### src/rtl/seq_alu_md.sv
// Multi-cycle RV32I/RV64I ALU plus M-extension mul/div/rem behind a start/done handshake.
// Define SEQ_ALU_MD_EARLY_OUT_EN to let trivial M ops (b==0, or a==0 for mul*) skip the iterative phase.
module seq_alu_md #(
    parameter int WIDTH = 32,
    parameter int CNT_W = $clog2(WIDTH) + 1
) (
    input  logic             clk,
    input  logic             reset,
    input  logic             start,
    input  logic [4:0]       op,
    input  logic [WIDTH-1:0] a,
    input  logic [WIDTH-1:0] b,
    output logic             busy,
    output logic             done,
    output logic [WIDTH-1:0] result,
    output logic             zero,
    output logic             ltu,
    output logic             geu
);
    localparam int SH_W = $clog2(WIDTH);

    typedef enum logic [1:0] {IDLE, RUN, FIN} state_t;

    state_t           state, state_nxt;
    logic [CNT_W-1:0] cnt;
    logic [2:0]       mop;
    logic [WIDTH-1:0] a_q, b_q, mag_b, hi, lo;
    logic             neg_q, sa_q;

    logic             is_m, signed_a, signed_b, sa, sb, early;
    logic [WIDTH-1:0] mag_a, alu_res, fin_res, quo, rmd;
    logic [WIDTH:0]   mul_sum, div_sh;
    logic             div_ok, ovf;
    logic [2*WIDTH-1:0] prod, prod_s;

    assign busy = (state != IDLE);
    assign is_m = (op[4:3] == 2'b10);

    // Signedness of each operand for the M ops, keyed by op[2:0]
    assign signed_a = (op[2:0] == 3'b001) || (op[2:0] == 3'b010) ||
                      (op[2:0] == 3'b100) || (op[2:0] == 3'b110);
    assign signed_b = (op[2:0] == 3'b001) || (op[2:0] == 3'b100) || (op[2:0] == 3'b110);
    assign sa       = signed_a & a[WIDTH-1];
    assign sb       = signed_b & b[WIDTH-1];
    assign mag_a    = sa ? -a : a;

`ifdef SEQ_ALU_MD_EARLY_OUT_EN
    assign early = (b == '0) || (!op[2] && (a == '0));
`else
    assign early = 1'b0;
`endif

    always_comb begin
        alu_res = '0;
        case (op)
            5'b00000: alu_res = a + b;
            5'b00001: alu_res = a - b;
            5'b00010: alu_res = a & b;
            5'b00011: alu_res = a | b;
            5'b00100: alu_res = a << b[SH_W-1:0];
            5'b00101: alu_res = {{(WIDTH-1){1'b0}}, ($signed(a) < $signed(b))};
            5'b00110: alu_res = a ^ b;
            5'b00111: alu_res = a >> b[SH_W-1:0];
            5'b01000: alu_res = $signed(a) >>> b[SH_W-1:0];
            5'b01001: alu_res = {{(WIDTH-1){1'b0}}, (a < b)};
            default:  alu_res = '0;
        endcase
    end

    // hi:lo is the shift-add product register for mul, remainder:quotient for div
    assign mul_sum = {1'b0, hi} + (lo[0] ? {1'b0, mag_b} : '0);
    assign div_sh  = {hi, lo[WIDTH-1]};
    assign div_ok  = (div_sh >= {1'b0, mag_b});

    assign prod   = {hi, lo};
    assign prod_s = neg_q ? -prod : prod;
    assign quo    = neg_q ? -lo : lo;
    assign rmd    = sa_q ? -hi : hi;
    assign ovf    = (a_q == {1'b1, {(WIDTH-1){1'b0}}}) && (b_q == '1);

    always_comb begin
        fin_res = '0;
        case (mop)
            3'b000:  fin_res = prod_s[WIDTH-1:0];
            3'b001,
            3'b010,
            3'b011:  fin_res = prod_s[2*WIDTH-1:WIDTH];
            3'b100:  fin_res = (b_q == '0) ? '1 : (ovf ? a_q : quo);
            3'b101:  fin_res = (b_q == '0) ? '1 : lo;
            3'b110:  fin_res = (b_q == '0) ? a_q : (ovf ? '0 : rmd);
            default: fin_res = (b_q == '0) ? a_q : hi;
        endcase
        // An early-out mul with b==0 never clears lo, so force the zero product
        if (!mop[2] && ((a_q == '0) || (b_q == '0)))
            fin_res = '0;
    end

    always_comb begin
        state_nxt = state;
        case (state)
            IDLE:    if (start && is_m) state_nxt = early ? FIN : RUN;
            RUN:     if (cnt == CNT_W'(WIDTH - 1)) state_nxt = FIN;
            FIN:     state_nxt = IDLE;
            default: state_nxt = IDLE;
        endcase
    end

    always_ff @(posedge clk or posedge reset) begin
        if (reset) state <= IDLE;
        else       state <= state_nxt;
    end

    always_ff @(posedge clk or posedge reset) begin
        if (reset) begin
            done   <= 1'b0;
            result <= '0;
            zero   <= 1'b0;
            ltu    <= 1'b0;
            geu    <= 1'b0;
            cnt    <= '0;
            mop    <= '0;
            a_q    <= '0;
            b_q    <= '0;
            mag_b  <= '0;
            hi     <= '0;
            lo     <= '0;
            neg_q  <= 1'b0;
            sa_q   <= 1'b0;
        end else begin
            done <= 1'b0;
            case (state)
                IDLE: begin
                    if (start && is_m) begin
                        mop   <= op[2:0];
                        a_q   <= a;
                        b_q   <= b;
                        mag_b <= sb ? -b : b;
                        hi    <= '0;
                        lo    <= mag_a;
                        cnt   <= '0;
                        neg_q <= sa ^ sb;
                        sa_q  <= sa;
                    end else if (start) begin
                        result <= alu_res;
                        zero   <= (alu_res == '0);
                        ltu    <= (a < b);
                        geu    <= (a >= b);
                        done   <= 1'b1;
                    end
                end
                RUN: begin
                    cnt <= cnt + CNT_W'(1);
                    if (!mop[2]) begin
                        hi <= mul_sum[WIDTH:1];
                        lo <= {mul_sum[0], lo[WIDTH-1:1]};
                    end else begin
                        hi <= div_ok ? (div_sh[WIDTH-1:0] - mag_b) : div_sh[WIDTH-1:0];
                        lo <= {lo[WIDTH-2:0], div_ok};
                    end
                end
                FIN: begin
                    result <= fin_res;
                    zero   <= (fin_res == '0);
                    ltu    <= (a_q < b_q);
                    geu    <= (a_q >= b_q);
                    done   <= 1'b1;
                end
                default: ;
            endcase
        end
    end
endmodule
### config.mk
export PLATFORM = ihp-sg13g2
export DESIGN_NAME = seq_alu_md
export DESIGN_NICKNAME = d
export VERILOG_FILES = /design/src/rtl/seq_alu_md.sv
export SDC_FILE = /design/constraint.sdc
export NUM_CORES = 2
export LEC_CHECK = 0
export ABC_CLOCK_PERIOD_IN_PS = 6010
export CAP_MARGIN = 20
export CORE_ASPECT_RATIO = 1.1
export CORE_MARGIN = 20
export CORE_UTILIZATION = 50
export CTS_BUF_LIST = sg13g2_buf_8 sg13g2_buf_16
export CTS_CLUSTER_DIAMETER = 150
export DETAILED_ROUTE_END_ITERATION = 8
export DONT_BUFFER_PORTS = 1
export HOLD_SLACK_MARGIN = 0.06
export PLACE_DENSITY_LB_ADDON = 0.15
export SYNTH_ARGS = -nofsm -noshare
export SYNTH_HDL_FRONTEND = slang
export SYNTH_SLANG_ARGS = --single-unit
### constraint.sdc
create_clock -name clk -period 6.01 [get_ports clk]
set_input_delay 0.9015 -clock clk [delete_from_list [all_inputs] [get_ports clk]]
set_output_delay 0.9015 -clock clk [all_outputs]
set_load 0.005 [all_outputs]
==> flow_summary.yaml <==
synthesis:
  yosysWarningCount: 1
  avgSynthCellArea_um2: 11.8
  ys_ff_latch: 208
  synth_cells: 4241
  synth.distinct_cells: 36
  synth_fp_nets: 4313
  syn_area_um2: 50200
  yosysSeqAreaShare_pct: 20.3
die:
  io_pins: 109
  fp.dieH_um: 372
  floorplan.initialDensity_pct: 50.6
  design.die.area_um2: 127000
  coreArea_um2: 99300
  die_w_um: 342
  num_rows: 87
  tapCellCount: 0
cts:
  root_buffer: "buf_16"
  post-cts-setup-buffers: 0
  clock_sinks: 208
  h-tree-depth: 2
  cts_tree: "built"
  path_clk_slew_ns: 0.03
  cts_made_buffers: 32
  cts.path.max_buffers: 3
  clock_latency_ns: 0.27
  ctsResizeCount: 0
  cts_hold_buf: 0
final_layout:
  fin_util_pct: 49.5
  regArea_um2: 10200
  nets: 4050
  drive_gt1_share_pct: 1.41
  final_area_um2: 49100
  syn2layout_area_growth_pct: -2.19
  antenna_cells: 0
  multi_input_area_um2: 34100
  fillers: 6170
timing:
  slew_headroom_pct: 63.6
  drv_fanout: 0
  rsz0062_at_grt: "false"
  max_freq_ghz: 0.236
  min_period_ns: 4.24
  setup_tns_ns: 0
  setup_violations: 0
  slew_viol_final: 0
  setup_ws_ns: 1.77
  fin_crit_sh_pct: 70.6
  skew_ns: 0.0113
  finalHoldViolCount: 0
  fin_hold_ws_ns: 0.286
  worst_pin_slew_ns: 0.912
placement:
  dp_hpwl_um: 129000
  place_congestion: 0.628
  io_buffer_count: 0
  post-place-ws_ns: 1.63
  placed_area_um2: 47600
setup_path:
  critPathKind: "input pin to flop"
  endpoint_kind: "flop"
  worstRegToRegCells: 20
  crit_arrival_ns: 4.38
  cp-start-kind: "input pin"
  required_ns: 6.15
  crit_fanout: 34
job:
  drv_cap: 0
detailed_routing:
  wl_metal4_um: 23000
  wl_per_cell_um: 39.9
  viasPerCell: 7.87
  metal3_length_um: 65600
  vias: 31300
  finalWirelength_um: 159000
  drt-initial-drc-count: 3386
  antenna_left: 0
  wl_metal2_um: 69900
  drc: 0
  firstDrtPassIters: 6
min_path:
  hold_depth: 1
  worstHoldPathType: "flop to flop"
pwr:
  vdd_drop_max_mv: 5.86
  p_leak_nw: 3310
  power_density_nw_per_um2: 216
global_routing:
  grt_pass1_wl_um: 227000
  grt_overflow: 0
  grt_max_degree: 73
  antenna_found_initial: 0
  grt_pass1_vias: 28100
  groute.usage.overall_pct: 15.8
status:
  outcome: "complete, no violations"
## Yosys cell counts
cell type | n | area (µm²)
o21ai_1 | 590 | 5350
nand2_1 | 540 | 3920
buf_1 | 525 | 3810
nor2_1 | 325 | 2360
a21oi_1 | 274 | 2490
xnor2_1 | 217 | 3150
dfrbpq_1 | 208 | 10200
inv_1 | 162 | 882
nand3_1 | 145 | 1320
a22oi_1 | 131 | 1420
nand2b_1 | 110 | 998
a221oi_1 | 105 | 1520
mux2_1 | 101 | 1830
nor3_1 | 96 | 871
nor2b_1 | 74 | 671
mux4_1 | 68 | 2590
nand4_1 | 68 | 740
xor2_1 | 67 | 973
buf_2 | 65 | 590
and2_1 | 64 | 581
a21o_1 | 56 | 711
nor4_1 | 55 | 599
or2_1 | 47 | 426
nand3b_1 | 27 | 343
buf_4 | 25 | 363
and3_1 | 23 | 292
or3_1 | 23 | 292
nor4_2 | 13 | 283
and4_1 | 10 | 145
or4_1 | 10 | 145
buf_8 | 6 | 142
inv_2 | 4 | 29.0
buf_16 | 3 | 136
nor3_2 | 2 | 32.7
nor2_2 | 1 | 10.9
nor2b_2 | 1 | 12.7
## cell families after synthesis
logic type      synth area share [%]
compound gates                  22.9
xor+xnor                        8.21
buf+inv                         11.9
flops                           20.3
mux                             8.81
simple gates                    28.0
## state kept, by name (all words and copies together) (netlist names), 2 cells and up
register and count:
a_q 32, b_q 32, cnt 6, hi 32, lo 32, mag_b 31
mop 3, result 32, state 2
## through the flow
step,std cells,power [mW]
floorplan,4241,7.69
global placement,3944,9.12
detailed placement,3944,9.14
CTS,3979,10.5
global route,3979,11.3
finish,3979,10.6
## power breakdown
group,internal [mW],switching [mW]
Combinational,2.15,3.59
Sequential,2.86,0.680
Clock,0.835,0.476
## worst max-delay path, stage by stage
cell	delay, ns
inv_1	0.05
buf_1	0.23
buf_1	0.23
buf_1	0.26
mux4_1	0.30
nand2_1	0.06
nand2_1	0.05
a221oi_1	0.25
nand4_1	0.18
nor4_1	0.16
nand4_1	0.17
nor4_1	0.25
nand4_1	0.27
nor4_1	0.32
nand4_1	0.28
nor4_1	0.22
nand4_1	0.14
nand3_1	0.06
## metal layers
metal   part of all wire [%]  vias to the layer above  GRT usage [%]
Metal1                     -                    14200              -
Metal2                    44                    14900           38.9
Metal3                    41                     2177           22.9
Metal4                    14                       57           3.48
Metal5                  0.26                        -              0
## area by class of cell
| type | count | area share [%] |
|---|---|---|
| inverters | 166 | 1.85 |
| repair buffers | 327 | 4.83 |
| clock buffers | 35 | 3.19 |
| multi-input cells | 3243 | 69.4 |
| flip-flops and latches | 208 | 20.7 |
## final timing paths
| check | to | start | slack (ns) |
|---|---|---|---|
| max | zero$_DFFE_PP0P_ | b[2] | 1.77 |
| min | state[1]$_DFFE_PP0P_ | cnt[5]$_DFFE_PP0P_ | 0.29 |
| max reg2reg | hi[3]$_DFFE_PP0P_ | hi[0]$_DFFE_PP0P_ | 1.96 |
| min reg2reg | state[1]$_DFFE_PP0P_ | cnt[5]$_DFFE_PP0P_ | 0.29 |
| max in group asynchronous | b_q[7]$_DFFE_PP0P_ | reset | 3.64 |
| min in group asynchronous | hi[30]$_DFFE_PP0P_ | reset | 0.90 |
## layout by cell type, fill, tap and decap left out, types with 74 or more instances in the layout
cell type / n
nor2_1: 325
nand3_1: 145
nand2b_1: 110
xnor2_1: 217
nand2_1: 540
nor2b_1: 74
a221oi_1: 105
inv_1: 162
a21oi_1: 274
a22oi_1: 131
dfrbpq_1: 208
nor3_1: 96
buf_1: 327
mux2_1: 101
o21ai_1: 590
Note: power is estimated with default switching activity, not from simulation.
